## src/rtl/bcd_serial_adder.sv

```systemverilog
// Digit-serial packed-BCD adder: one shared digit slice, LSD first, start/busy/done handshake.
// Optional ten's-complement subtract is enabled by defining BCD_SUB_EN.
module bcd_serial_adder #(
  parameter int unsigned DIGITS = 4
) (
  input  logic                  clock,
  input  logic                  reset,
  input  logic                  start,
  input  logic                  sub,
  input  logic                  cin,
  input  logic [4*DIGITS-1:0]   a,
  input  logic [4*DIGITS-1:0]   b,
  output logic                  busy,
  output logic                  done,
  output logic [4*DIGITS-1:0]   sum,
  output logic                  cout,
  output logic                  err
);

  localparam int unsigned W     = 4 * DIGITS;
  localparam int unsigned IDX_W = (DIGITS > 1) ? $clog2(DIGITS) : 1;

  typedef enum logic [1:0] {IDLE, RUN, DONE} state_t;

  state_t             state_q, state_d;
  logic [W-1:0]       a_q, a_d, b_q, b_d, sum_q, sum_d;
  logic [DIGITS-1:0]  inv_q, inv_d;
  logic [IDX_W-1:0]   idx_q, idx_d;
  logic               carry_q, carry_d;
  logic               busy_q, busy_d, done_q, done_d;
  logic               cout_q, cout_d, err_q, err_d;

  logic               sub_eff;
  logic [3:0]         dig_a, dig_b, dig_s;
  logic [4:0]         raw;
  logic               carry_nx, dig_inv;

`ifdef BCD_SUB_EN
  assign sub_eff = sub;
`else
  logic unused_sub;
  assign unused_sub = sub;
  assign sub_eff    = 1'b0;
`endif

  // Shared digit slice: select digit idx, add, decimal-correct
  always_comb begin
    dig_a   = 4'd0;
    dig_b   = 4'd0;
    dig_inv = 1'b0;
    for (int unsigned i = 0; i < DIGITS; i++) begin
      if (idx_q == IDX_W'(i)) begin
        dig_a   = a_q[4*i +: 4];
        dig_b   = b_q[4*i +: 4];
        dig_inv = inv_q[i];
      end
    end
    raw = 5'(dig_a) + 5'(dig_b) + 5'(carry_q);
    if (raw > 5'd9) begin
      dig_s    = 4'(raw + 5'd6);
      carry_nx = 1'b1;
    end else begin
      dig_s    = raw[3:0];
      carry_nx = 1'b0;
    end
  end

  always_comb begin
    state_d = state_q;
    a_d     = a_q;
    b_d     = b_q;
    inv_d   = inv_q;
    idx_d   = idx_q;
    carry_d = carry_q;
    sum_d   = sum_q;
    cout_d  = cout_q;
    err_d   = err_q;
    busy_d  = busy_q;
    done_d  = 1'b0;
    unique case (state_q)
      IDLE: begin
        if (start) begin
          a_d = a;
          // Invalid-digit mask is taken from the original operands, before complementing B
          for (int unsigned i = 0; i < DIGITS; i++) begin
            inv_d[i]       = (a[4*i +: 4] > 4'd9) || (b[4*i +: 4] > 4'd9);
            b_d[4*i +: 4]  = sub_eff ? 4'(4'd9 - b[4*i +: 4]) : b[4*i +: 4];
          end
          idx_d   = '0;
          carry_d = sub_eff ? 1'b1 : cin;
          err_d   = 1'b0;
          busy_d  = 1'b1;
          state_d = RUN;
        end
      end
      RUN: begin
        for (int unsigned i = 0; i < DIGITS; i++) begin
          if (idx_q == IDX_W'(i)) sum_d[4*i +: 4] = dig_s;
        end
        carry_d = carry_nx;
        idx_d   = idx_q + IDX_W'(1);
        if (dig_inv) err_d = 1'b1;
        if (idx_q == IDX_W'(DIGITS - 1)) begin
          cout_d  = carry_nx;
          busy_d  = 1'b0;
          done_d  = 1'b1;
          state_d = DONE;
        end
      end
      DONE: state_d = IDLE;
      default: state_d = IDLE;
    endcase
  end

  always_ff @(posedge clock or posedge reset) begin
    if (reset) begin
      state_q <= IDLE;
      a_q     <= '0;
      b_q     <= '0;
      inv_q   <= '0;
      idx_q   <= '0;
      carry_q <= 1'b0;
      sum_q   <= '0;
      cout_q  <= 1'b0;
      err_q   <= 1'b0;
      busy_q  <= 1'b0;
      done_q  <= 1'b0;
    end else begin
      state_q <= state_d;
      a_q     <= a_d;
      b_q     <= b_d;
      inv_q   <= inv_d;
      idx_q   <= idx_d;
      carry_q <= carry_d;
      sum_q   <= sum_d;
      cout_q  <= cout_d;
      err_q   <= err_d;
      busy_q  <= busy_d;
      done_q  <= done_d;
    end
  end

  assign busy = busy_q;
  assign done = done_q;
  assign sum  = sum_q;
  assign cout = cout_q;
  assign err  = err_q;

endmodule

```

## config.mk

```make
export PLATFORM = asap7
export DESIGN_NAME = bcd_serial_adder
export DESIGN_NICKNAME = d
export VERILOG_FILES = /design/src/rtl/bcd_serial_adder.sv
export SDC_FILE = /design/constraint.sdc
export NUM_CORES = 1
export LEC_CHECK = 0
export ABC_AREA = 1
export BUFFER_PORTS_ARGS = -buffer_cell BUFx3_ASAP7_75t_R
export CAP_MARGIN = 40
export CELL_PAD_IN_SITES_DETAIL_PLACEMENT = 0
export CELL_PAD_IN_SITES_GLOBAL_PLACEMENT = 1
export CORE_MARGIN = 2
export CORE_UTILIZATION = 46
export CORNER = TC
export DETAILED_ROUTE_END_ITERATION = 12
export GPL_TIMING_DRIVEN = 0
export PLACE_DENSITY_LB_ADDON = 0.1
export SLEW_MARGIN = 20
export SYNTH_ARGS = -nofsm -noshare
export SYNTH_HDL_FRONTEND = slang
export SYNTH_SLANG_ARGS = --single-unit
```

## constraint.sdc

```tcl
# times in ps, capacitances in fF
create_clock -name clock -period 495 [get_ports clock]
set_input_delay 99 -clock clock [delete_from_list [all_inputs] [get_ports clock]]
set_output_delay 99 -clock clock [all_outputs]
set_load 0.5 [all_outputs]
```

Yosys cells after proc, flatten, opt, wreduce, memory -nomap -nowiden:

Cells that the tools add are included.

* bits in registers: 61
* input bits: 37
* output and inout bits: 20
* word-level logic and storage cells: 79

* $add $sub $neg: 4
* magnitude comparators: 9
* equality and inequality tests: 7
* multiplexer cells: 29
* reductions and logical operators: 16

Operators by type and width (number)
* 4-bit two-way mux: 9
* 4-bit greater-than comparator (second input constant): 8
* 2-bit AND reduction: 7
* 1-bit two-way mux: 12
* 2-bit case mux with 2 select lines: 2
* 2-bit two-way mux: 3
* 2-bit inequality test (second input constant): 3
* 1-bit case mux with 2 select lines: 3
* 3-bit AND reduction: 2
* 4-bit by 4-bit adder with 5-bit output: 1
* 5-bit by 1-bit adder with 5-bit output: 1
* 5-bit by 4-bit greater-than comparator with 1-bit output (second input constant): 1
* 4-bit by 3-bit adder with 4-bit output (second input constant): 1
* 2-bit by 1-bit equality test with 1-bit output (second input constant): 2
* 2-bit equality test (second input constant): 2
* 2-bit logical NOT: 2
* 1-bit logical OR: 4
* 2-bit by 1-bit adder with 2-bit output (second input constant): 1
* 2-bit nonzero test: 1

Longest topological paths before layout:

Gate-level depths: netlist of the first run.

* depth after elaboration: 10
* depth in mapped cells: 15
* depth with buffers taken out: 14

Least setup slack after synthesis of the first run:

Ideal clock, no wire load.

* kind: register -> register
* from: register idx_q[1]
* to: register sum_q[14] (netlist: sum[14])
* library setup time: 24.4 ps
* arrival time: 447.6 ps
* required time: 470.6 ps
* slack: 23.0 ps
* stages on the path, launching flop included: 13
* buffers on the path: 1
* clock period less this slack: 472.0 ps
* path through: DFFASRHQNx1 > BUFx12f > NOR2x2 > AO22x1 > AO221x1 > FAx1 > FAx1 > INVx1 > OAI21x1 > AOI21x1 > NOR2x1 > NOR2x2 > AOI21x1

* word-level cells in the longest chain between the ends: 9
* elaborated cells on any way between the ends: 18
* those cells by class: add/sub (3); order compare (1); eq/ne (3); mux (9); reduce/logical (2)

Ends and longest elaborated chain
* start: declaration: RTL line 28 `logic [IDX_W-1:0] idx_q, idx_d;`
* start signal: assignment: RTL line 133 `idx_q <= idx_d;`
* 2-bit logical NOT: RTL line 52 `if (idx_q == IDX_W'(i)) begin`
* 4-bit two-way mux (4 in series): RTL line 52
* 4-bit by 4-bit adder with 5-bit output: RTL line 58 `raw = 5'(dig_a) + 5'(dig_b) + 5'(carry_q);`
* 5-bit by 1-bit adder with 5-bit output: RTL line 58
* 4-bit by 3-bit adder with 4-bit output / 5-bit by 4-bit greater-than comparator with 1-bit output (equally long branches): RTL line 60, 59
* 4-bit two-way mux: RTL line 59 `if (raw > 5'd9) begin`
* end signal: assignment: RTL line 135 `sum_q <= sum_d;`
* end: declaration: RTL line 26 `logic [W-1:0] a_q, a_d, b_q, b_d, sum_q, sum_d;`

Several ways; a longest one is shown, not always the timed one.
A chain may end at the register's enable or synchronous reset.

Final worst setup path of the first run:

* from: register idx_q[0]
* to: register sum_q[10] (netlist: sum[10])

Same word-level chain as after synthesis.

==> results of run 1 <==
synthesized netlist by cell type (all sizes together):
cell and count:
AND2 11, AND3 3, AO21 46, AO22 1, AO221 1, AO32 2, AOI21 20, AOI22 7
AOI221 1, BUF 11, DFFASRHQN 61, FA 3, INV 58, NAND2 15, NOR2 62, NOR3 3
OA21 19, OA211 1, OA22 1, OAI21 13, OR2 1, OR3 3, TIEHI 1, XOR2 1
metrics by stage:
step / hold WS, ps / setup TNS [ps] / util / std cells
finish: 47.56 / 0 / 0.6045 / 565
detailed placement: 69.37 / -291.2 / 0.5774 / 536
global route: 41.02 / 0 / 0.6045 / 565
CTS: 45.35 / 0 / 0.5959 / 555
floorplan: 67.47 / 0 / - / 405
global placement: 69.16 / -245.6 / 0.5716 / 534
final cells by class:
| cell class | count | share of cell area |
|---|---|---|
| plain buffers | 11 | 0.01727 |
| flip-flops and latches | 61 | 0.3752 |
| multi-input cells | 214 | 0.3544 |
| well taps | 74 | 0.03501 |
| repair buffers | 71 | 0.1074 |
| clock buffers | 15 | 0.02484 |
| tie cells | 61 | 0.04329 |
| inverters | 58 | 0.04258 |
cell families after synthesis:
family,after synthesis
AO/OA/AOI/OAI,112
AND/OR/NAND/NOR,98
buffers and inverters,69
flip-flops,61
adder cells (fa/ha/maj),3
XOR/XNOR,1
other,1
layer usage:
layer	track usage	vias to the layer above	wire, µm
M7	0	-	0
M6	0	0	0
M5	0.02459	0	39
M4	0.02291	41	88
M3	0.1236	181	499
M2	0.1325	1858	385
M1	-	1323	-
repair_timing:
| item | in CTS | in global routing |
|---|---|---|
| setup buffers | 4 | 10 |
| endpoints found under the hold margin | 0 | 0 |
| setup endpoints to repair | 12 | 8 |
| pin swaps | 4 | 5 |
worst paths after layout:
path,end,slack [ps],depth (start not counted)
setup / recovery,sum[10],18,14
hold / removal,done,48,2
setup reg to reg,sum[10],18,14
hold reg to reg,busy,68,2
max in group asynchronous,a_q[2],368,3
min in group clock,b_q[8],50,2
state kept, by name (all words and copies together) (netlist names):
register  cells
busy          1
inv_q         4
state_q       2
idx_q         2
done          1
a_q          16
err           1
cout          1
carry_q       1
sum          16
b_q          16
layout by cell type (no fill, tap or decap):
| cell type | count |
|---|---|
| BUFx3 | 69 |
| DFFASRHQNx1 | 61 |
| TIEHIx1 | 61 |
| NOR2x1 | 57 |
| INVx1 | 54 |
| AO21x1 | 46 |
| BUFx2 | 20 |
| AOI21x1 | 20 |
| OA21x2 | 19 |
| NAND2x1 | 13 |
| OAI21x1 | 13 |
| AND2x2 | 10 |
| AOI22x1 | 7 |
| NOR2x2 | 5 |
| AND3x1 | 3 |
| OR3x1 | 3 |
| INVx2 | 3 |
| NOR3x1 | 3 |
| FAx1 | 3 |
| BUFx8 | 3 |
| BUFx12f | 2 |
| NAND2x2 | 2 |
| AO32x1 | 2 |
| OR2x2 | 1 |
| BUFx6f | 1 |
| INVx4 | 1 |
| AND2x4 | 1 |
| XOR2x2 | 1 |
| OA211x2 | 1 |
| AOI221x1 | 1 |
| AO22x1 | 1 |
| AO221x1 | 1 |
| OA22x2 | 1 |
| BUFx10 | 1 |
| BUFx16f | 1 |
==> metrics.cfg, run 1 <==
[drt]
wire_per_inst_um = 1.793
drt_iter0_drc = 69
drc = 0
wl_um = 1013
first_pass_iters = 3
viasPerCell = 6.023
vias = 3403
ant_nets = 0

[logic_synthesis]
synth_top_area_share = 0.4750
synth_adder_area_share = 0.01258
yosysTopAreaCell = DFFASRHQNx1
netlist_instances = 345
synth_compound_area_frac = 0.2426
ys_types = 31
synth_comb_area_leader = compound AO/OA/AOI/OAI gates
yosys.area_share.simple = 0.1902
syn_area_um2 = 48.68
avgSynthCellArea_um2 = 0.1411
yosys_register_bits = 61
yosys_warnings = 1
synth-xor-area-share = 0.003294
yosys-top-cells-area = DFFASRHQNx1 (47%), NOR2x1 (10%), AO21x1 (8.3%)
seq_area_frac_synth = 0.4750

[timing]
worst_pin_slew_ps = 93.59
period_minus_slack_ps = 477.0
hold_viol_final = 0
fin_skew_ps = 5.878
relSlewSlack = 0.7075
slew_violations = 0
finalCritPeriodShare = 0.9637
fin_ws_ps = 17.98
fmax_mhz = 2096
setup_viol = 0
rsz0062_at_grt = no

[placement]
preCtsSetupSlack_ps = -33.97
placed_area_um2 = 58.87
gp_congestion = 0.5420
port-buffer-count = 55
dp.final_hpwl_um = 799.8

[job]
maxCapViolations = 0

[global_routing]
overflow = 0
grt_max_degree = 26
grt_pass1_wl_um = 1638
track_usage = 0.06215
grt_pass1_vias = 3173

[worst_setup_path]
path_buf_inv = 3
cp_cell_sequence = BUFx6f > INVx4 > NOR2x2 > AO22x1 > AO221x1 > FAx1 > OA21x2 > OA21x2 > FAx1 > BUFx3 > AOI21x1 > NOR2x1 > NOR2x2 > AOI21x1
crit_required_ps = 539
crit_path_start = idx_q[0]
arrival_ps = 521
r2r_start = idx_q[0]
cp_max_fo = 8
end_kind = flip-flop
cp_slowest_stage_delay_ps = 64
path_delay_family = compound AO/OA/AOI/OAI gates
crit_type = flip-flop to flip-flop
crit_slowest_cell = DFFASRHQNx1
start_kind = flip-flop

[cells_and_area]
area_delta_synth_final_pct = 26.59
regArea_um2 = 23.12
drive_gt1_frac = 0.2892
fin_nets = 527
fillerInstances = 595
diodes = 0
multi_input_area_um2 = 21.84
finish.instance_area_um2 = 61.63

[floorplan]
die_w_um = 14.29
ioPinCount = 57
die_height_um = 14.29
num_rows = 37
initial_core_util = 0.4775
core_area_um2 = 102.0
design.die.area_um2 = 204.1

[clock_tree]
clk_latency_ps = 63
cts_root_buffer = BUFx2
clkSlewWorstSetupHoldPaths_ps = 31
cts_buffers = 9
htree_num_levels = 3
cts_tree = built
clockBufferDepth = 2
ctsHoldBuffers = 0
cts_resized = 0
cts_sinks = 61

[outcome]
status = finished, final reports clean

[hold_path]
worstHoldPathType = input port to asynchronous set/reset pin

Power of run 1 is not shown: default switching activity piles up to over one toggle a cycle in this logic, so the estimate is an artifact.
==> run 2: changes to the inputs <==
CELL_PAD_IN_SITES_DETAIL_PLACEMENT = default   (was 0)
CELL_PAD_IN_SITES_GLOBAL_PLACEMENT = default   (was 1)
CORE_UTILIZATION = 58   (was 46)
PLACE_DENSITY = 0.82   (was default)
PLACE_DENSITY_LB_ADDON = default   (was 0.1)
==> metrics.cfg, run 2 (synthesis gave the netlist of run 1 again) <==
[timing]
hold_viol_final = 0  ; unchanged
fmax_mhz = 2080  ; -0.79%
fin_ws_ps = 14.18  ; -3.803 ps
fin_skew_ps = 5.490  ; -0.3876 ps
period_minus_slack_ps = 480.8  ; +3.803 ps
finalCritPeriodShare = 0.9714  ; +0.007683
setup_viol = 0  ; unchanged
relSlewSlack = 0.7289  ; +0.02140
slew_violations = 0  ; unchanged
worst_pin_slew_ps = 86.75  ; -6.847 ps
whs_ps = 46.13  ; -1.434 ps

[job]
maxCapViolations = 0  ; unchanged

[cells_and_area]
fillerInstances = 420  ; -29%
multi_input_area_um2 = 21.84  ; unchanged
final_core_util = 0.7617  ; +0.1573
diodes = 0  ; unchanged
area_delta_synth_final_pct = 26.47  ; about the same
regArea_um2 = 23.12  ; unchanged
instances_no_fill = 558  ; -1.2%
layout_common_cells = BUFx3 (70), DFFASRHQNx1 (61), TIEHIx1 (61)
fin_nets = 529  ; +0.38%
drive_gt1_frac = 0.2907  ; +0.001445
layout_commonest_cell = BUFx3

[placement]
gp_congestion = 0.5694  ; +5.1%
placed_cells = 528  ; -1.5%
port-buffer-count = 55  ; unchanged
dp.final_hpwl_um = 793.5  ; -0.79%
preCtsSetupSlack_ps = -29.71  ; +4.255 ps

[global_routing]
grt_pass1_wl_um = 1653  ; +0.92%
grt_pass1_vias = 3322  ; +4.7%
track_usage = 0.07311  ; +0.01096
overflow = 0  ; unchanged
grt_max_degree = 26  ; unchanged

[drt]
first_pass_iters = 4  ; +1
ant_nets = 0  ; unchanged
drc = 0  ; unchanged
wl_um = 1005  ; -0.79%
vias = 3463  ; +1.8%
drt_iter0_drc = 81  ; +17%
viasPerCell = 6.206  ; +3.0%
wire_per_inst_um = 1.801  ; +0.45%

[worst_setup_path]
reg2reg_depth = 15  ; +1
end_kind = flip-flop
arrival_ps = 525  ; +4 ps
worstSetupEndpoint = sum[10]
crit_path_start = idx_q[0]
r2r_setup_slack_ps = 14  ; -4 ps
crit_type = flip-flop to flip-flop
crit_required_ps = 539  ; about the same
start_kind = flip-flop
timing.rr.end = sum[10]
cp_max_fo = 8  ; unchanged
r2r_start = idx_q[0]

[hold_path]
worstHoldPathType = input port to asynchronous set/reset pin

[clock_tree]
htree_num_levels = 3  ; unchanged
cts_sinks = 61  ; unchanged
cts_root_buffer = BUFx2
cts_tree = built
cts_buffers = 9  ; unchanged
clk_latency_ps = 63  ; about the same
ctsHoldBuffers = 0  ; unchanged
clockBufferDepth = 2  ; unchanged
clkSlewWorstSetupHoldPaths_ps = 30  ; about the same

[floorplan]
num_rows = 33  ; -11%
die_w_um = 13.16  ; -7.9%
core_area_um2 = 80.83  ; -21%
design.die.area_um2 = 173.2  ; -15%
ioPinCount = 57  ; unchanged
initial_core_util = 0.6023  ; +0.1248
die_height_um = 13.16  ; -7.9%

[outcome]
status = finished, final reports clean

run 2: how the worst min path moves through the flow:
stage | slack [ps] | endpoint | startpoint
global route | 42 | b_q[12] | reset
finish | 46 | b_q[12] | reset
global placement | 69 | busy | busy
CTS | 45 | a_q[0] | reset
floorplan | 67 | busy | busy
detailed placement | 70 | busy | busy
run 2: area by class of cell:
| cell class | count | area share |
|---|---|---|
| Clock buffer | 14 | 0.02415 |
| Inverter | 58 | 0.04286 |
| Tap cell | 66 | 0.03126 |
| Buffer | 11 | 0.01681 |
| Sequential cell | 61 | 0.3756 |
| Tie cell | 61 | 0.04333 |
| Timing Repair Buffer | 73 | 0.1113 |
| Multi-Input combinational cell | 214 | 0.3547 |
run 2: per-stage QoR:
| step | instance area (µm²) | TNS, ps |
|---|---|---|
| finish | 61.57 | 0 |
| global route | 61.57 | -7.342 |
| CTS | 60.48 | 0 |
| detailed placement | 58.64 | -243.4 |
| global placement | 58.04 | -157.4 |
| floorplan | 51.31 | 0 |
run 2: timing repair:
item | in CTS | in global routing
pin swaps | 3 | 6
resized for setup | 0 | 2
cloned | 0 | 0
endpoints found under the setup margin | 12 | 8
setup buffers | 4 | 12
run 2: per-layer routing:
| metal | track usage | up-vias | wire length (µm) |
|---|---|---|---|
| M1 | - | 1326 | - |
| M2 | 0.1500 | 1867 | 342 |
| M3 | 0.1498 | 218 | 512 |
| M4 | 0.03059 | 52 | 103 |
| M5 | 0.02487 | 0 | 47 |
| M6 | 0 | 0 | 0 |
| M7 | 0.001962 | - | 0 |
run 2: critical path, cell delays in order, from the launching register on:
cell         delay (ps)
DFFASRHQNx1          65
BUFx6f               27
INVx5                16
NOR2x2               20
AO22x1               34
AO221x1              39
FAx1                 30
BUFx3                28
AO21x1               19
OA21x2               23
FAx1                 51
BUFx3                27
AOI21x1              19
NOR2x1               22
NOR2x2               21
AOI21x1              16
Power of run 2 is left out for the same reason.
